Note: the PDK is modified. The flow below ran on IHP SG13G2 with a modified .lib file, in which the cells' delays, pin capacitances and power were randomly rescaled. The results are therefore not those of the original IHP SG13G2. The other PDK files (.lef, .gds, wire RC) are unchanged.

File: src/rtl/case_2.sv
// T-junction traffic signal controller: Moore FSM stepped by a 1 Hz tick.
// The side road is served only when a vehicle is waiting as main road 1 finishes its turn phase.
module case_2 #(
    parameter int T_S1 = 7,
    parameter int T_S2 = 2,
    parameter int T_S3 = 5,
    parameter int T_S4 = 2,
    parameter int T_S5 = 3,
    parameter int T_S6 = 2
) (
    output logic [2:0] main_road1,
    output logic [2:0] main_road1T,
    output logic [2:0] main_road2,
    output logic [2:0] side_road,
    input  logic       SENSOR,
    input  logic       clk,
    output logic [7:0] count,
    input  logic       rst_n
);

    localparam logic [2:0] RED    = 3'b100;
    localparam logic [2:0] YELLOW = 3'b010;
    localparam logic [2:0] GREEN  = 3'b001;

    // Terminal count of each state: the state ends on the edge where count equals this.
    localparam logic [7:0] LAST_S1 = 8'(T_S1 - 1);
    localparam logic [7:0] LAST_S2 = 8'(T_S2 - 1);
    localparam logic [7:0] LAST_S3 = 8'(T_S3 - 1);
    localparam logic [7:0] LAST_S4 = 8'(T_S4 - 1);
    localparam logic [7:0] LAST_S5 = 8'(T_S5 - 1);
    localparam logic [7:0] LAST_S6 = 8'(T_S6 - 1);

    typedef enum logic [2:0] {
        S1 = 3'd0,
        S2 = 3'd1,
        S3 = 3'd2,
        S4 = 3'd3,
        S5 = 3'd4,
        S6 = 3'd5
    } state_t;

    state_t     state_q, state_d;
    logic [7:0] count_q, count_d;
    logic [7:0] last;
    state_t     state_nxt;

    always_ff @(posedge clk or negedge rst_n) begin
        if (!rst_n) begin
            state_q <= S1;
            count_q <= 8'd0;
        end else begin
            state_q <= state_d;
            count_q <= count_d;
        end
    end

    always_comb begin
        last      = 8'd0;
        state_nxt = S1;
        state_d   = S1;
        count_d   = 8'd0;
        case (state_q)
            S1: begin last = LAST_S1; state_nxt = S2; end
            S2: begin last = LAST_S2; state_nxt = S3; end
            S3: begin last = LAST_S3; state_nxt = S4; end
            S4: begin last = LAST_S4; state_nxt = SENSOR ? S5 : S1; end
            S5: begin last = LAST_S5; state_nxt = S6; end
            S6: begin last = LAST_S6; state_nxt = S1; end
            default: begin last = 8'd0; state_nxt = S1; end
        endcase
        // An illegal encoding has last=0, so it falls straight back to S1 with count cleared.
        if (count_q >= last) begin
            state_d = state_nxt;
            count_d = 8'd0;
        end else begin
            state_d = state_q;
            count_d = count_q + 8'd1;
        end
    end

    always_comb begin
        main_road1  = RED;
        main_road1T = RED;
        main_road2  = RED;
        side_road   = RED;
        case (state_q)
            S1: begin main_road1 = GREEN;  main_road2  = GREEN;  end
            S2: begin main_road1 = GREEN;  main_road2  = YELLOW; end
            S3: begin main_road1 = GREEN;  main_road1T = GREEN;  end
            S4: begin main_road1 = YELLOW; main_road1T = YELLOW; end
            S5: side_road = GREEN;
            S6: side_road = YELLOW;
            default: ;
        endcase
    end

    assign count = count_q;

endmodule

File: config.mk
export PLATFORM = ihp-sg13g2
export DESIGN_NAME = case_2
export DESIGN_NICKNAME = d
export VERILOG_FILES = /design/src/rtl/case_2.sv
export SDC_FILE = /design/constraint.sdc
export NUM_CORES = 1
export LEC_CHECK = 0
export BUFFER_PORTS_ARGS = -buffer_cell sg13g2_buf_2
export CAP_MARGIN = 10
export CORE_AREA = 20 20 83 86
export CTS_CLUSTER_SIZE = 8
export DETAILED_ROUTE_END_ITERATION = 10
export DIE_AREA = 0 0 103 106
export LIB_FILES = /design/modified/sg13g2_stdcell_typ_1p20V_25C.lib
export PLACE_DENSITY = 0.51
export SYNTH_ARGS = -nofsm -noshare
export SYNTH_HDL_FRONTEND = slang
export SYNTH_SLANG_ARGS = --single-unit
File: constraint.sdc
create_clock -name clk -period 2 [get_ports clk]
set_input_delay 0.4 -clock clk [delete_from_list [all_inputs] [get_ports clk]]
set_output_delay 0.4 -clock clk [all_outputs]
set_load 0.1 [all_outputs]
File: ihp-sg13g2_excerpts/config.mk
# Excerpt of ihp-sg13g2/config.mk
# A value set with ?= is a default, which the design's own settings replace.
export DONT_USE_CELLS += \
sg13g2_lgcp_1 \
sg13g2_sighold \
sg13g2_slgcp_1 \
sg13g2_dfrbp_2
export MIN_ROUTING_LAYER    ?= Metal2
export MAX_ROUTING_LAYER    ?= Metal5
File: ihp-sg13g2_excerpts/tech.lef
# Excerpt of ihp-sg13g2/lef/sg13g2_tech.lef
LAYER Metal2
  TYPE ROUTING ;
  DIRECTION VERTICAL ;
  PITCH 0.48 ;
  WIDTH 0.20 ;
END Metal2
LAYER Metal3
  TYPE ROUTING ;
  DIRECTION HORIZONTAL ;
  PITCH 0.42 ;
  WIDTH 0.20 ;
END Metal3
LAYER Metal4
  TYPE ROUTING ;
  DIRECTION VERTICAL ;
  PITCH 0.48 ;
  WIDTH 0.20 ;
END Metal4
LAYER Metal5
  TYPE ROUTING ;
  DIRECTION HORIZONTAL ;
  PITCH 0.42 ;
  WIDTH 0.20 ;
END Metal5
# Excerpt of ihp-sg13g2/lef/sg13g2_stdcell.lef
SITE CoreSite
  CLASS CORE ;
  SIZE 0.48 BY 3.78 ;
END CoreSite
File: ihp-sg13g2_excerpts/setRC.tcl
# Excerpt of ihp-sg13g2/setRC.tcl
# Resistance in kohm and capacitance in pF, per um of wire. Final timing uses extracted values instead.
set_layer_rc -layer Metal2 -resistance 2.53519E-03 -capacitance 1.69121E-04
set_layer_rc -layer Metal3 -resistance 1.54329E-03 -capacitance 1.82832E-04
set_layer_rc -layer Metal4 -resistance 6.31424E-04 -capacitance 1.66454E-04
set_layer_rc -layer Metal5 -resistance 6.84051E-04 -capacitance 8.57431E-05
set_wire_rc -signal -resistance 2.07259E-03 -capacitance 1.73072E-04
set_wire_rc -clock -resistance 2.48603E-03 -capacitance 1.44812E-04
File: ihp-sg13g2_excerpts/modified/cells.lib
/* modified .lib (not the original values) */
/* Excerpt of the modified library that the flow read. Cells: for some kinds of gate, the type with
   the most total area after synthesis of the first run. It also covers part of the worst setup path
   after layout of the first run. Delay tables are given for some arcs of that path, cut to the rows
   and columns near its slews and loads. The other tables are samples, cut to their first index
   points. Everything else is left out. */
/* /design/modified/sg13g2_stdcell_typ_1p20V_25C.lib (modified) */
library (sg13g2_stdcell_typ_1p20V_25C) {
  delay_model : table_lookup;
  capacitive_load_unit (1,pf);
  leakage_power_unit : "1pW";
  time_unit : "1ns";
  voltage_unit : "1V";
  input_threshold_pct_fall : 50;
  input_threshold_pct_rise : 50;
  nom_voltage : 1.2;
  output_threshold_pct_fall : 50;
  output_threshold_pct_rise : 50;
  slew_lower_threshold_pct_fall : 20;
  slew_lower_threshold_pct_rise : 20;
  slew_upper_threshold_pct_fall : 80;
  slew_upper_threshold_pct_rise : 80;
  power_lut_template (POWER_7x7ds1) {
    variable_1 : input_transition_time;
    variable_2 : total_output_net_capacitance;
  }
  lu_table_template (TIMING_DELAY_7x7ds1) {
    variable_1 : input_net_transition;
    variable_2 : total_output_net_capacitance;
  }
  power_lut_template (passive_POWER_7x1ds1) {
    variable_1 : input_transition_time;
  }
  cell (sg13g2_a21oi_1) {
    area : 9.072;
    cell_leakage_power : 72.1205;
    pin (Y) {
      direction : "output";
      function : "!((A1*A2)+B1)";
      timing () {
        related_pin : "A1";
        timing_sense : negative_unate;
        timing_type : combinational;
        cell_rise (TIMING_DELAY_7x7ds1) {
          index_1 ("0.0186, 0.0966");
          index_2 ("0.001, 0.0234, 0.039");
          values ( \
            "0.0375282, 0.142962, 0.214989", \
            "0.0581182, 0.16893, 0.241295" \
          );
        }
      }
    }
    pin (A1) {
      direction : "input";
      capacitance : 0.00397837;
    }
    pin (A2) {
      direction : "input";
      capacitance : 0.00402533;
    }
    pin (B1) {
      direction : "input";
      capacitance : 0.00379934;
    }
  }
  cell (sg13g2_and2_1) {
    area : 9.072;
    cell_leakage_power : 169.26;
    pin (X) {
      direction : "output";
      function : "(A*B)";
      timing () {
        related_pin : "B";
        timing_sense : positive_unate;
        timing_type : combinational;
        cell_rise (TIMING_DELAY_7x7ds1) {
          index_1 ("0.0186, 0.0966");
          index_2 ("0.001, 0.0234, 0.039");
          values ( \
            "0.073699, 0.145295, 0.190629", \
            "0.105853, 0.178271, 0.223662" \
          );
        }
      }
    }
    pin (A) {
      direction : "input";
      capacitance : 0.00294937;
    }
    pin (B) {
      direction : "input";
      capacitance : 0.0029419;
    }
  }
  cell (sg13g2_buf_1) {
    area : 7.2576;
    cell_leakage_power : 99.2853;
    pin (X) {
      direction : "output";
      function : "A";
      timing () {
        related_pin : "A";
        timing_sense : positive_unate;
        timing_type : combinational;
        cell_rise (TIMING_DELAY_7x7ds1) {
          index_1 ("0.0186, 0.0966, 0.174");
          index_2 ("0.001, 0.0234");
          values ( \
            "0.0492039, 0.114162", \
            "0.0821446, 0.147736", \
            "0.10275, 0.169071" \
          );
        }
      }
      internal_power () {
        related_pin : "A";
        rise_power (POWER_7x7ds1) {
          index_1 ("0.0186, 0.0966");
          index_2 ("0.001, 0.0234");
          values ( \
            "0.00565728, 0.00606318", \
            "0.00538862, 0.00572132" \
          );
        }
      }
    }
    pin (A) {
      direction : "input";
      capacitance : 0.00219549;
    }
  }
  cell (sg13g2_buf_2) {
    area : 9.072;
    pin (X) {
      direction : "output";
      function : "A";
      timing () {
        related_pin : "A";
        timing_sense : positive_unate;
        timing_type : combinational;
        cell_rise (TIMING_DELAY_7x7ds1) {
          index_1 ("0.0186, 0.0966, 0.174");
          index_2 ("0.078, 0.1296, 0.216");
          values ( \
            "0.168267, 0.239499, 0.358692", \
            "0.206356, 0.277538, 0.396501", \
            "0.231871, 0.303141, 0.422146" \
          );
        }
      }
    }
    pin (A) {
      direction : "input";
      capacitance : 0.00254068;
    }
  }
  cell (sg13g2_dfrbpq_1) {
    area : 48.9888;
    cell_leakage_power : 347.151;
    pin (Q) {
      direction : "output";
      function : "IQ";
      timing () {
        related_pin : "CLK";
        timing_sense : non_unate;
        timing_type : rising_edge;
        cell_rise (TIMING_DELAY_7x7ds1) {
          index_1 ("0.0186, 0.0966, 0.174");
          index_2 ("0.001, 0.0234");
          values ( \
            "0.135991, 0.192754", \
            "0.168678, 0.225941", \
            "0.19101, 0.248168" \
          );
        }
      }
    }
    pin (CLK) {
      direction : "input";
      capacitance : 0.00332362;
      internal_power () {
        rise_power (passive_POWER_7x1ds1) {
          index_1 ("0.0186, 0.0966");
          values ( \
            "0.00729089, 0.00703593" \
          );
        }
      }
    }
    pin (D) {
      direction : "input";
      capacitance : 0.00170354;
    }
    pin (RESET_B) {
      direction : "input";
      capacitance : 0.00610399;
    }
    ff (IQ,IQN) {
      clear : "RESET_B'";
      clocked_on : "CLK";
      next_state : "D";
    }
  }
  cell (sg13g2_inv_1) {
    area : 5.4432;
    cell_leakage_power : 44.7323;
    pin (Y) {
      direction : "output";
      function : "!(A)";
      timing () {
        related_pin : "A";
        timing_sense : negative_unate;
        timing_type : combinational;
        cell_rise (TIMING_DELAY_7x7ds1) {
          index_1 ("0.0186, 0.0966, 0.174");
          index_2 ("0.001, 0.0234");
          values ( \
            "0.0164518, 0.0679175", \
            "0.0318667, 0.101903", \
            "0.0395674, 0.128824" \
          );
        }
      }
    }
    pin (A) {
      direction : "input";
      capacitance : 0.00338359;
    }
  }
  cell (sg13g2_mux2_1) {
    area : 18.144;
    cell_leakage_power : 337.484;
    pin (X) {
      direction : "output";
      function : "(!S*A0)+(S*A1)";
      timing () {
        related_pin : "A0";
        timing_sense : positive_unate;
        timing_type : combinational;
        cell_rise (TIMING_DELAY_7x7ds1) {
          index_1 ("0.0186, 0.0966");
          index_2 ("0.001, 0.0234, 0.039");
          values ( \
            "0.099536, 0.188509, 0.244435", \
            "0.144279, 0.233672, 0.289719" \
          );
        }
      }
    }
    pin (A0) {
      direction : "input";
      capacitance : 0.00278055;
    }
    pin (A1) {
      direction : "input";
      capacitance : 0.00288461;
    }
    pin (S) {
      direction : "input";
      capacitance : 0.00505031;
    }
  }
  cell (sg13g2_nand2b_2) {
    area : 14.5152;
    cell_leakage_power : 189.216;
    pin (Y) {
      direction : "output";
      function : "!(!A_N*B)";
      timing () {
        related_pin : "A_N";
        timing_sense : positive_unate;
        timing_type : combinational;
        cell_rise (TIMING_DELAY_7x7ds1) {
          index_1 ("0.0186, 0.0966");
          index_2 ("0.001, 0.0468");
          values ( \
            "0.0590733, 0.11852", \
            "0.0933632, 0.153357" \
          );
        }
      }
    }
    pin (A_N) {
      direction : "input";
      capacitance : 0.00261762;
    }
    pin (B) {
      direction : "input";
      capacitance : 0.00668264;
    }
  }
  cell (sg13g2_nor2_1) {
    area : 7.2576;
    cell_leakage_power : 55.5587;
    pin (Y) {
      direction : "output";
      function : "!(A+B)";
      internal_power () {
        related_pin : "B";
        rise_power (POWER_7x7ds1) {
          index_1 ("0.0186, 0.0966");
          index_2 ("0.001, 0.0234, 0.039");
          values ( \
            "0.00135263, 0.00160562, 0.00160714", \
            "0.00130212, 0.00145224, 0.00147375" \
          );
        }
      }
    }
    pin (A) {
      direction : "input";
      capacitance : 0.00294946;
    }
    pin (B) {
      direction : "input";
      capacitance : 0.00283149;
    }
  }
  cell (sg13g2_nor2b_2) {
    area : 12.7008;
    pin (Y) {
      direction : "output";
      function : "!(A+!B_N)";
      timing () {
        related_pin : "B_N";
        timing_sense : positive_unate;
        timing_type : combinational;
        cell_rise (TIMING_DELAY_7x7ds1) {
          index_1 ("0.0966, 0.174");
          index_2 ("0.001, 0.0468, 0.078");
          values ( \
            "0.0839405, 0.181531, 0.246391", \
            "0.102118, 0.20028, 0.265114" \
          );
        }
      }
    }
    pin (A) {
      direction : "input";
      capacitance : 0.0055015;
    }
    pin (B_N) {
      direction : "input";
      capacitance : 0.00260006;
    }
  }
  cell (sg13g2_o21ai_1) {
    area : 9.072;
    cell_leakage_power : 105.111;
    pin (Y) {
      direction : "output";
      function : "!((A1+A2)*B1)";
      timing () {
        related_pin : "A1";
        timing_sense : negative_unate;
        timing_type : combinational;
        cell_rise (TIMING_DELAY_7x7ds1) {
          index_1 ("0.0186, 0.0966, 0.174");
          index_2 ("0.001, 0.0234, 0.039");
          values ( \
            "0.0588205, 0.196792, 0.291266", \
            "0.0839065, 0.225308, 0.320031", \
            "0.100218, 0.249713, 0.344783" \
          );
        }
      }
    }
    pin (A1) {
      direction : "input";
      capacitance : 0.00289953;
    }
    pin (A2) {
      direction : "input";
      capacitance : 0.00287292;
    }
    pin (B1) {
      direction : "input";
      capacitance : 0.00276028;
    }
  }
  cell (sg13g2_tielo) {
    area : 7.2576;
    cell_leakage_power : 49.7493;
    pin (L_LO) {
      direction : "output";
      function : "0";
    }
  }
}
# results with the modified .lib
* Yosys cells after proc, flatten, opt, wreduce, memory -nomap -nowiden
Cells that the tools add are included.
Operators by class: mux-type cells 8, reductions and logical operators 3, order comparisons 1, eq/ne operators 5, add/subtract/negate cells 1
Operators by type and width (number):
- one-hot mux 3 bit (2 select lines) | 4
- one-hot mux 3 bit (5 select lines) | 1
- one-hot mux 3 bit (4 select lines) | 1
- adder 8 x 1 -> 8 bit, second input constant | 1
- >= comparator 8 bit | 1
- 2-to-1 mux 8 bit | 1
- equality test 3 x 2 -> 1 bit, second input constant | 2
- equality test 3 bit, second input constant | 2
- OR reduction 3 bit | 2
- equality test 3 x 1 -> 1 bit, second input constant | 1
- zero test 3 bit | 1
- 2-to-1 mux 3 bit | 1
Storage, ports and cells: input bits 3, logic and storage cells 20, output and inout port bits 20, flip-flop bits (word level) 11

* Longest topological paths before layout
Gate-level depths: netlist of the first run.
word-level depth 5, mapped depth 4, depth with buffers taken out 3

* Worst setup path after synthesis of the first run
OpenSTA, ideal clock, no wires.
kind reg-to-output, start point reg state_q[0], end point out main_road1T[1], setup slack 0.429 ns, arrival 1.171 ns, required time 1.600 ns, path buffers 2, cell stages (with the launch flop) 4, cell sequence dfrbpq_1 -> buf_1 -> and2_1 -> buf_1
Between the ends: cells in the longest elaborated chain, start to end 2, elaborated cells on any way between the ends 3, classes of those cells eq/ne: 2; mux: 1
Ends and longest elaborated chain:
- from (decl) | RTL line 42 | state_t state_q, state_d;
- from (signal assigned) | RTL line 52 | state_q <= state_d;
- equality test 3 x 2 -> 1 bit | RTL line 86 | case (state_q)
- one-hot mux 3 bit (2 select lines) (*) | RTL line 86
- to (decl) | RTL line 12 | output logic [2:0] main_road1T,
Every way passes the cells marked *; elsewhere a longest branch is shown, timed or not.

* Worst setup path in the final report of the first run
start point reg state_q[1], end point out main_road1[1]
Between the ends: cells in the longest elaborated chain, start to end 3, elaborated cells on any way between the ends 6, classes of those cells eq/ne: 3; mux: 1; reduce/logical: 2
Ends and longest elaborated chain:
- equality test 3 x 2 -> 1 bit, or another cell as far along | RTL line 86
- OR reduction 3 bit (no source line)
- one-hot mux 3 bit (2 select lines) (*) | RTL line 86
- to (decl) | RTL line 11 | output logic [2:0] main_road1,
Marks and branches as above.

* Use of the excerpt's cells after synthesis of the first run
Cells by type:
- dfrbpq_1 | number 6, area 293.9 µm²
- buf_1 | number 8, area 58.1 µm²
- nor2_1 | number 8, area 58.1 µm²
- a21oi_1 | number 4, area 36.3 µm²
- and2_1 | number 4, area 36.3 µm²
- mux2_1 | number 2, area 36.3 µm²
- o21ai_1 | number 4, area 36.3 µm²
- inv_1 | number 4, area 21.8 µm²
- nand2b_2 | number 1, area 14.5 µm²
- nor2b_2 | number 1, area 12.7 µm²
- buf_2 | number 1, area 9.1 µm²
- tielo | number 1, area 7.3 µm²
- types not in the excerpt (9) | number 15, area 179.6 µm²
- all cells | number 59, area 800.1 µm²

* Cell delays on the worst setup path of the routed design of the first run
Loads are pin plus wire capacitance. Wire resistance can move a delay away from a plain table lookup.
Launch: kind reg-to-output, clock arrival at the launching flip-flop 0.1468 ns
Arcs:
- dfrbpq_1 | timing arc CLK -> Q, transitions rise -> rise, input wire delay 0.0000 ns, input transition 0.0425 ns, fanout 4, load 0.0142 pF, cell delay 0.1794 ns, arrival at the output 0.3262 ns
- buf_1 | timing arc A -> X, transitions rise -> rise, input wire delay 0.0001 ns, input transition 0.0574 ns, fanout 6, load 0.0231 pF, cell delay 0.1298 ns, arrival at the output 0.4561 ns
- nor2b_2 | timing arc B_N -> Y, transitions rise -> rise, input wire delay 0.0002 ns, input transition 0.0997 ns, fanout 4, load 0.0168 pF, cell delay 0.1183 ns, arrival at the output 0.5746 ns
- and2_1 | timing arc B -> X, transitions rise -> rise, input wire delay 0.0002 ns, input transition 0.0640 ns, fanout 2, load 0.0070 pF, cell delay 0.1116 ns, arrival at the output 0.6864 ns
- buf_2 | timing arc A -> X, transitions rise -> rise, input wire delay 0.0001 ns, input transition 0.0448 ns, fanout 1, load 0.1033 pF, cell delay 0.2151 ns, arrival at the output 0.9015 ns
End of the path: arrival 0.9028 ns, required time 1.6000 ns, setup slack 0.6972 ns

# results with the modified .lib
==> impl_results.md, run 1 <==
- Metal4 wire len: 38 µm
- Starting DRT DRC Count: 26
- Power Total: 1.093 mW
- R2r setup slk: 1.21 ns
- Metal3 WL: 706 µm
- Psw: 0.7280 mW
- Antenna violations before repair: 0
- # placed instances: 74
- Post_cts resized: 0
- Residual DRC: 0
- Critical path arrival: 0.90 ns
- P_int: 0.3644 mW
- Post-CTS setup repair buffer count: 0
- Clock power frac: under 10%
- Clk root buf: buf_2
- Initial core utilization: 21.20%
- Switch share: 66.64%
- Routed Antenna Nets: 0
- Number of setup violations in the final report: 0
- CP peak stage delay: 0.22 ns
- Worst-skew pair later-pin latency: 0.15 ns
- DR vias/cell: between 5 and 6
- DP HPWL: 1.389 mm
- Max Slew Vio Count: 0
- Peak supply drop: 0.003370 V
- TritonCTS buffer count: 3
- RePlAce Congestion: 0.5059
- Via count: 396
- Critical path type: reg2out
- CTS tree: built
- Minimum clock period: approximately 1.3 ns
- Status: complete, no violations
- GRT Residual Overflow: 0
- Sequential Power Share: 18.0%
- Worst rel slew slack: 91.30%
- Drt total wl: around 1.7 mm
- Die Area: 10920 µm²
- Die height: 106 µm
- Max-Cap Viols: 0
- Hold path cells: 1
- Synth top area share: a little under two fifths
- Largest net degree at the start of global routing: 9
- Cell variety after synth: 21
- #FFs+latches synth: 6
- Row cnt: 16
- Sequential share of the synthesized area: 36.74%
- Max-fanout violation count: 0
- WL/cell: 22.12 µm
- Die W: 103 µm
- Number of global-route vias before repair: 424
- Setup_tns: 0 ns
- Metal2 Routed Length: 958 µm
- RSZ-0062 raised after global routing: no
- Crit-path max FO: 6
- CTS max path bufs: 2
- Yosys warnings: 1
- Worst Setup Start Kind: flop
- Worst-path cell chain: buf_1 -> nor2b_2 -> and2_1 -> buf_2
- Worst EP required: around 1.6 ns
- Worst Hold Class: reg2reg
- Core Footprint: about 3800 µm²
- Area growth syn-to-layout: 16.55%
- Final core utilization: between 20% and 30%
- I/O Pins: 23
- Combinational power share: 76.5%
- Synthesized area: 800.2 µm²
- R2R depth: 3
- Non-Filler Instances: 77
- Fin crit share: 65.14%
- Clk_skew: 0.0005891 ns
- Post-Syn Instances: 59
- First-pass GRT wire length: 2.700 mm
- CTS HTree Levels: 1
- PwrDens: 1171 nW/µm²
- Highest-delay cell along the critical path: buf_2
- Worst-Margin Slew: 0.2182 ns
- Fin. Hold Viols: 0
- Antenna diode instance count: 0
- Static leakage: 153.9 nW
- Gr usage total: 2.437%
- FMAX: 767.6 MHz
- Critical path endpoint category: output port
- Clock-pin slew on the worst setup and hold paths: 0.04 ns
- Nets: about 80
- Mean Syn Cell Area: approximately 14 µm²
- Synth area leaders: dfrbpq_1 (37%), buf_1 (7.3%), nor2_1 (7.3%)
- TritonRoute pass-1 iters: 4
- Share of cells above drive strength 1: 29.87%
- Post-synth top area cell: dfrbpq_1
- Tap Cells: 0
- # port buffers: 17
- # clock sinks: 6
- Hold Buf Count CTS: 0
==> cells by family (layout without fill, tap and decap cells) <==
kind of cell | after synthesis | count (layout) | synth area share (%)
AOI/OAI and AO/OA | 9 | 9 | 10.43
and+or+nand+nor | 26 | 26 | 30.39
muxes | 2 | 2 | 4.535
DFF | 6 | 6 | 36.74
buffers and inverters | 15 | 29 | 17.01
other | 1 | 5 | 0.9071
==> cell usage after synthesis <==
cell type  count
and3_1         1
buf_8          2
a22oi_1        1
nand3_1        1
mux2_1         2
dfrbpq_1       6
nand2b_2       1
buf_1          8
nor2b_2        1
nand3b_1       1
nor3_2         1
inv_1          4
nand2_1        1
a21oi_1        4
tielo          1
nor3_1         3
and2_1         4
o21ai_1        4
buf_2          1
nor2b_1        4
nor2_1         8
==> worst paths after layout <==
kind | startpoint | endpoint
max | state_q[1]$_DFFE_PN0P_ | main_road1[1]
min in group asynchronous | rst_n | count[1]$_DFF_PN0_
max in group asynchronous | rst_n | state_q[1]$_DFFE_PN0P_
min | count[0]$_DFF_PN0_ | count[0]$_DFF_PN0_
max reg2reg | state_q[0]$_DFFE_PN0P_ | state_q[1]$_DFFE_PN0P_
min reg2reg | count[0]$_DFF_PN0_ | count[0]$_DFF_PN0_
==> per-stage QoR <==
step	area (µm²)	hold slack [ns]	setup slack, ns
after floorplan	829.2	0.3331	0.4291
after global placement	905.4	0.2717	0.8796
after detailed placement	905.4	0.2616	0.8412
after CTS	932.6	0.2757	0.6749
after global routing	932.6	0.2905	0.6015
final	932.6	0.2727	0.6972
==> flip-flops by register name, indices dropped and copies added (netlist names) <==
name and cells:
state_q 3, count 3
==> power groups by stage <==
stage	logic, mW	clock network [mW]	registers [mW]
2_1_floorplan	0.650	0	0.277
5_1_grt	0.885	0.0687	0.205
3_3_place_gp	0.844	0	0.200
4_1_cts	0.845	0.0646	0.198
6_report	0.835	0.0605	0.197
3_5_place_dp	0.842	0	0.200
==> routing by layer <==
| layer | up-vias | GRT usage, % | share of wire [%] |
|---|---|---|---|
| Metal5 | - | 0 | 0 |
| Metal4 | 0 | 0 | 2.2 |
| Metal3 | 8 | 3.950 | 41 |
| Metal2 | 171 | 6.115 | 56 |
| Metal1 | 217 | - | - |
==> placed cells by master, fill, tap and decap left out <==
master    netlist  final
tielo           1      5
mux2_1          2      2
nor3_1          3      3
nor2_1          8      8
nand2b_2        1      1
and2_1          4      4
buf_1           8      5
a21oi_1         4      4
nand3_1         1      1
nor2b_1         4      4
buf_2           1     20
nor2b_2         1      1
o21ai_1         4      4
inv_1           4      4
a22oi_1         1      1
and3_1          1      1
dfrbpq_1        6      6
nor3_2          1      1
nand3b_1        1      1
nand2_1         1      1
==> area by class of cell <==
class | count | area, µm²
sequential | 6 | 293.9
tie | 5 | 36.29
fill | 274 | 2841
clock buffer | 3 | 27.22
timing repair buffer | 22 | 190.5
multi-input combinational | 37 | 362.9
inverter | 4 | 21.77
==> critical path: cells and delay by family, from the launching register on <==
kind                   cells  cell delay, ns
buffers and inverters      2            0.35
DFF                        1            0.18
and+or+nand+nor            2            0.23
(Power assumes the default switching activity.)
==> run 2, diff against run 1 <==
--- a/config.mk
+++ b/config.mk
@@ -12,7 +12,7 @@
 export DETAILED_ROUTE_END_ITERATION = 10
 export DIE_AREA = 0 0 103 106
 export LIB_FILES = /design/modified/sg13g2_stdcell_typ_1p20V_25C.lib
-export PLACE_DENSITY = 0.51
+export PLACE_DENSITY = 0.52
 export SYNTH_ARGS = -nofsm -noshare
 export SYNTH_HDL_FRONTEND = slang
 export SYNTH_SLANG_ARGS = --single-unit
==> constraint.sdc (replaced) <==
create_clock -name clk -period 1.1 [get_ports clk]
set_input_delay 0.22 -clock clk [delete_from_list [all_inputs] [get_ports clk]]
set_output_delay 0.22 -clock clk [all_outputs]
set_load 0.1 [all_outputs]
# results with the modified .lib
==> run 2 against run 1 <==
  * Count of clock-buffer cells in the layout is the same
  * Clock skew is 0.0018 ns higher
  * Combinational power is 86% higher
  * Register-to-register slack worse by 0.94 ns
  * Hold slack got worse by 0.0058 ns
  * Highest routed layer unchanged
==> impl_results.md, run 2 (same netlist as run 1, synthesis figures left out) <==
- Fin crit share: just over 90%
- Minimum clock period: 1.014 ns
- Fin. Hold Viols: 0 (unchanged)
- Worst path buffer plus inverter count: 1 (-1)
- Setup WS post-layout: 0.08563 ns (-0.6115 ns)
- PwrDens: 2092 nW/µm² (+79%)
- Row cnt: 16 (unchanged)
- Clock-pin slew on the worst setup and hold paths: 0.04 ns (about the same)
- Max Slew Vio Count: 0 (unchanged)
- Clk_skew: 0.002345 ns (+0.001756 ns)
- Share of cells above drive strength 1: 35.90% (+6.0 points)
- Worst Hold Class: reg2reg
- Post_cts resized: 0 (unchanged)
- Crit-path max FO: 5 (-1)
- Nets: 83 (+1.2%)
- First-pass GRT wire length: 2.678 mm (-0.81%)
- R2r setup slk: 0.27 ns (-0.94 ns)
- Hold path cells: 1 (unchanged)
- Number of global-route vias before repair: 408 (-3.8%)
- Most frequent cells in the layout: buf_2 (19), dfrbpq_1 (6), buf_1 (6)
- Worst Setup Start Kind: flop
- Max-Cap Viols: 0 (unchanged)
- I/O Pins: 23 (unchanged)
- Routed Antenna Nets: 0 (unchanged)
- Pre-CTS setup slack: 0.2388 ns (-0.6025 ns)
- Commonest non-fill, non-tap cell in the layout: buf_2
- Post-CTS setup repair buffer count: 0 (unchanged)
- Antenna violations before repair: 0 (unchanged)
- Worst-path cell chain: nor2b_2 -> and2_2 -> buf_2
- Critical path endpoint category: output port
- Worst-skew pair later-pin latency: 0.15 ns (about the same)
- Static leakage: 152.7 nW (-0.74%)
- # placed instances: 75 (+1.4%)
- Via count: 418 (+5.6%)
- WHS: 0.2668 ns (-0.005824 ns)
- CTS tree: built
- Drt total wl: 1.745 mm (+2.5%)
- Initial core utilization: 21.20% (unchanged)
- Gr usage total: 2.331% (-0.11 points)
- RePlAce Congestion: 0.4922 (-2.7%)
- GRT Residual Overflow: 0 (unchanged)
- Metal4 wire len: 13 µm (-66%)
- Tap Cells: 0 (unchanged)
- Antenna diode instance count: 0 (unchanged)
- Die W: 103 µm (unchanged)
- Status: complete, no violations
- CTS HTree Levels: 1 (unchanged)
- Non-Filler Instances: 78 (+1.3%)
- Multi-input gate area in the final layout: 375.6 µm² (+3.5%)
- Metal2 Routed Length: 1.047 mm (+9.3%)
- Residual DRC: 0 (unchanged)
- CP peak stage delay: 0.21 ns (about the same)
- Core Footprint: 3774 µm² (unchanged)
- Worst-Margin Slew: 0.2174 ns (-0.0007944 ns)
- Worst rel slew slack: 91.33% (about the same)
- Worst path depth: 3 (-1)
- R2R Path End: state_q[2]$_DFFE_PN0P_
- Launch point of the worst reg-to-reg path: state_q[0]$_DFFE_PN0P_
- Number of fill cells: 274 (unchanged)
- DR vias/cell: 5.359 (+4.2%)
- Power Total: 2.027 mW (+86%)
- Worst EP required: 0.88 ns (-0.72 ns)
- Die height: 106 µm (unchanged)
- Critical path type: reg2out
- Starting DRT DRC Count: 28 (+7.7%)
- Metal3 WL: 683 µm (-3.3%)
- Die Area: 10920 µm² (unchanged)
- Setup crit end: main_road1[1]
- Critical path arrival: 0.79 ns (-0.11 ns)
- Area growth syn-to-layout: 21.09%
- RSZ-0062 raised after global routing: no
- Top Family by Delay on Critical Path: simple AND/OR/NAND/NOR gates
- FMAX: approximately 990 MHz
- CTS max path bufs: 2 (unchanged)
- TritonCTS buffer count: 3 (unchanged)
- Largest net degree at the start of global routing: 9 (unchanged)
- # clock sinks: 6 (unchanged)
- R2R depth: 3 (unchanged)
- # port buffers: 17 (unchanged)
- Max-fanout violation count: 0 (unchanged)
- DP HPWL: 1.455 mm (+4.8%)
- Highest-delay cell along the critical path: buf_2
- Clk root buf: buf_2
- Number of setup violations in the final report: 0 (unchanged)
- Register Area: 293.9 µm² (unchanged)
- WL/cell: 22.37 µm (+1.2%)
- Setup_tns: 0 ns (unchanged)
- Crit path from: state_q[1]$_DFFE_PN0P_
- Peak supply drop: 0.007191 V (+110%)
- TritonRoute pass-1 iters: 4 (unchanged)
- Hold Buf Count CTS: 0 (unchanged)
==> run 2: routing by layer <==
| metal | global-route usage (%) | part of all wire, % |
|---|---|---|
| Metal4 | 0 | 0.74 |
| Metal2 | 6.759 | 60 |
| Metal5 | 0 | 0 |
| Metal3 | 3.127 | 39 |
==> run 2: stage by stage <==
stage	cell area, µm²	util (%)
3_3_place_gp	941.7	24.95
4_1_cts	968.9	25.67
3_5_place_dp	941.7	24.95
6_report	968.9	25.67
2_1_floorplan	845.5	-
5_1_grt	968.9	25.67
==> run 2: worst reg2reg max path: cells and delay by family (launching register included) <==
kind                   cells  stage delay, ns
buffers and inverters      1            0.20
flip-flops                 1            0.25
multiplexers               1            0.19
AND/OR/NAND/NOR            1            0.10
==> run 2: how the worst min path moves through the flow <==
stage	slack (ns)	endpoint	from
6_report	0.27	count[2]$_DFF_PN0_	state_q[2]$_DFFE_PN0P_
5_1_grt	0.28	count[2]$_DFF_PN0_	state_q[2]$_DFFE_PN0P_
4_1_cts	0.27	count[2]$_DFF_PN0_	state_q[2]$_DFFE_PN0P_
3_5_place_dp	0.26	count[2]$_DFF_PN0_	state_q[2]$_DFFE_PN0P_
3_3_place_gp	0.26	count[2]$_DFF_PN0_	state_q[2]$_DFFE_PN0P_
2_1_floorplan	0.30	count[0]$_DFF_PN0_	rst_n
==> run 2: report_power, final <==
part / switching, mW / internal, mW / total [mW]
Clock: 0.0534 / 0.0531 / 0.107
Sequential: 0.0830 / 0.290 / 0.373
Combinational: 1.21 / 0.336 / 1.55
==> run 2: area by class of cell <==
type	count	area share, %
multi-input cells	37	38.76
flip-flops and latches	6	30.34
repair buffers	23	21.91
tie cells	5	3.745
clock buffers	3	2.809
inverters	4	2.434
==> run 3, diff against run 2 <==
--- a/config.mk
+++ b/config.mk
@@ -8,6 +8,7 @@
 export BUFFER_PORTS_ARGS = -buffer_cell sg13g2_buf_2
 export CAP_MARGIN = 10
 export CORE_AREA = 20 20 83 86
+export CTS_BUF_LIST = sg13g2_buf_16
 export CTS_CLUSTER_SIZE = 8
 export DETAILED_ROUTE_END_ITERATION = 10
 export DIE_AREA = 0 0 103 106
# results with the modified .lib
==> run 3 against run 2 <==
  * Hold slack worse by 0.0016 ns
  * Highest routed layer unchanged
  * Clock power grew to 4.5 times the previous value
  * Utilization is 2.9 points higher
  * Critical path type unchanged
  * Via count decreased by 3.1%
  * Maximum frequency up 3.6%
  * Design area is 11% higher
  * Cell count unchanged
  * Sequential cell count unchanged
  * Combinational power is essentially flat
  * Power rose by 19%
  * Setup slack improved by 0.035 ns
  * Sequential share of layout area is 3.1 points lower
==> impl_results.md, run 3 (same netlist as run 1, synthesis figures left out) <==
- R2r setup slk: 0.27 ns (about the same)
- Minimum clock period: 0.9792 ns (-0.03522 ns)
- Largest net degree at the start of global routing: 9 (unchanged)
- Residual DRC: 0 (unchanged)
- Fin. Hold Viols: 0 (unchanged)
- Tap Cells: 0 (unchanged)
- Initial core utilization: 21.20% (unchanged)
- Status: complete, no violations
- Commonest non-fill, non-tap cell in the layout: buf_2
- Routed Antenna Nets: 0 (unchanged)
- Metal2 Routed Length: 1.053 mm (+0.57%)
- DR vias/cell: 5.192 (-3.1%)
- Launch point of the worst reg-to-reg path: state_q[0]$_DFFE_PN0P_
- Clock-pin slew on the worst setup and hold paths: 0.02 ns (-0.02 ns)
- Die W: 103 µm (unchanged)
- GRT Residual Overflow: 0 (unchanged)
- Metal4 wire len: 9 µm (-31%)
- R2R depth: 3 (unchanged)
- Row cnt: 16 (unchanged)
- Nets: 83 (unchanged)
- TritonCTS buffer count: 3 (unchanged)
- Antenna violations before repair: 0 (unchanged)
- Peak supply drop: 0.009867 V (+37%)
- Hold path cells: 1 (unchanged)
- Pre-CTS setup slack: 0.2388 ns (unchanged)
- Hold EP: count[2]$_DFF_PN0_
- TritonRoute pass-1 iters: 2 (-2)
- RePlAce Congestion: 0.4922 (unchanged)
- Metal3 WL: 662 µm (-3.1%)
- Worst Hold Class: reg2reg
- DP HPWL: 1.455 mm (unchanged)
- Starting DRT DRC Count: 20 (-29%)
- Number of global-route vias before repair: 406 (-0.49%)
- Core Footprint: 3774 µm² (unchanged)
- R2R Path End: state_q[2]$_DFFE_PN0P_
- WL/cell: 22.12 µm (-1.1%)
- Register Area: 293.9 µm² (unchanged)
- Drt total wl: 1.725 mm (-1.1%)
- Top layer in use: Metal4
- Share of cells above drive strength 1: 35.90% (unchanged)
- Number of setup violations in the final report: 0 (unchanged)
- Multi-input gate area in the final layout: 375.6 µm² (unchanged)
- Worst-skew pair later-pin latency: 0.12 ns (-0.03 ns)
- Worst rel slew slack: 91.33% (unchanged)
- Critical path type: reg2out
- CTS HTree Levels: 1 (unchanged)
- Crit-path max FO: 5 (unchanged)
- Via count: 405 (-3.1%)
- Clk root buf: buf_16
- Max Slew Vio Count: 0 (unchanged)
- Post-CTS setup repair buffer count: 0 (unchanged)
- Max-fanout violation count: 0 (unchanged)
- I/O Pins: 23 (unchanged)
- PwrDens: 2231 nW/µm² (+6.7%)
- Gr usage total: 2.302% (-0.029 points)
- FMAX: 1021 MHz (+3.6%)
- Area growth syn-to-layout: 34.69%
- # clock sinks: 6 (unchanged)
- Fin crit share: 89.01% (-3.2 points)
- CTS tree: built
- Static leakage: 150.2 nW (-1.7%)
- Antenna diode instance count: 0 (unchanged)
- Final core utilization: 28.56% (+2.9 points)
- Worst-Margin Slew: 0.2174 ns (unchanged)
- Setup WS post-layout: 0.1208 ns (+0.03522 ns)
- Worst EP required: 0.88 ns (about the same)
- Die Area: 10920 µm² (unchanged)
- Most frequent cells in the layout: buf_2 (16), dfrbpq_1 (6), buf_1 (6)
- Die height: 106 µm (unchanged)
- Number of fill cells: 265 (-3.3%)
- CTS max path bufs: 2 (unchanged)
- Critical path endpoint category: output port
- RSZ-0062 raised after global routing: no
- Worst Hold Launch: state_q[2]$_DFFE_PN0P_
- Post_cts resized: 0 (unchanged)
- Hold Buf Count CTS: 0 (unchanged)
- Worst Setup Start Kind: flop
- # port buffers: 17 (unchanged)
- Clk_skew: 0.00005677 ns (-0.002289 ns)
- First-pass GRT wire length: 2.671 mm (-0.26%)
- Max-Cap Viols: 0 (unchanged)
- Critical path arrival: 0.76 ns (-0.03 ns)
run 3: metal layers:
metal,vias to the layer above,track usage (%)
Metal1,223,-
Metal5,-,0
Metal3,6,3.028
Metal4,0,0
Metal2,176,6.759
run 3: worst max-delay path, stage by stage (launching register included):
cell and delay [ns]:
dfrbpq_1 0.19, nor2b_2 0.11, and2_2 0.12, buf_2 0.21
run 3: worst max path at each step:
| stage | from | end | cells after the start |
|---|---|---|---|
| finish | state_q[1]$_DFFE_PN0P_ | main_road1[1] | 3 |
| global route | state_q[1]$_DFFE_PN0P_ | main_road1[1] | 3 |
| CTS | state_q[1]$_DFFE_PN0P_ | main_road1[1] | 3 |
| detailed placement | state_q[1]$_DFFE_PN0P_ | main_road1[1] | 3 |
| global placement | state_q[1]$_DFFE_PN0P_ | main_road1T[1] | 3 |
| floorplan | state_q[0]$_DFFE_PN0P_ | main_road1T[1] | 3 |
run 3: area by class of cell:
type	count	share of cell area, %
multi-input combinational	37	34.85
sequential	6	27.27
timing repair buffer	23	19.70
clock buffer	3	12.63
tie	5	3.367
inverter	4	2.189
run 3: stage by stage:
stage               total power [mW]  std cells  instance area [µm²]  hold WS (ns)  setup TNS (ns)
finish                         2.405         78                 1078        0.2652               0
global route                   2.512         78                 1078        0.2793               0
CTS                            2.425         78                 1078        0.2653               0
detailed placement             1.937         75                941.7        0.2596               0
global placement               1.932         75                941.7        0.2556               0
floorplan                      1.709         63                845.5        0.3044        -0.06003
run 3: power by group:
group,switching (mW),internal (mW)
registers,0.0832,0.291
logic,1.21,0.336
clock network,0.0919,0.392
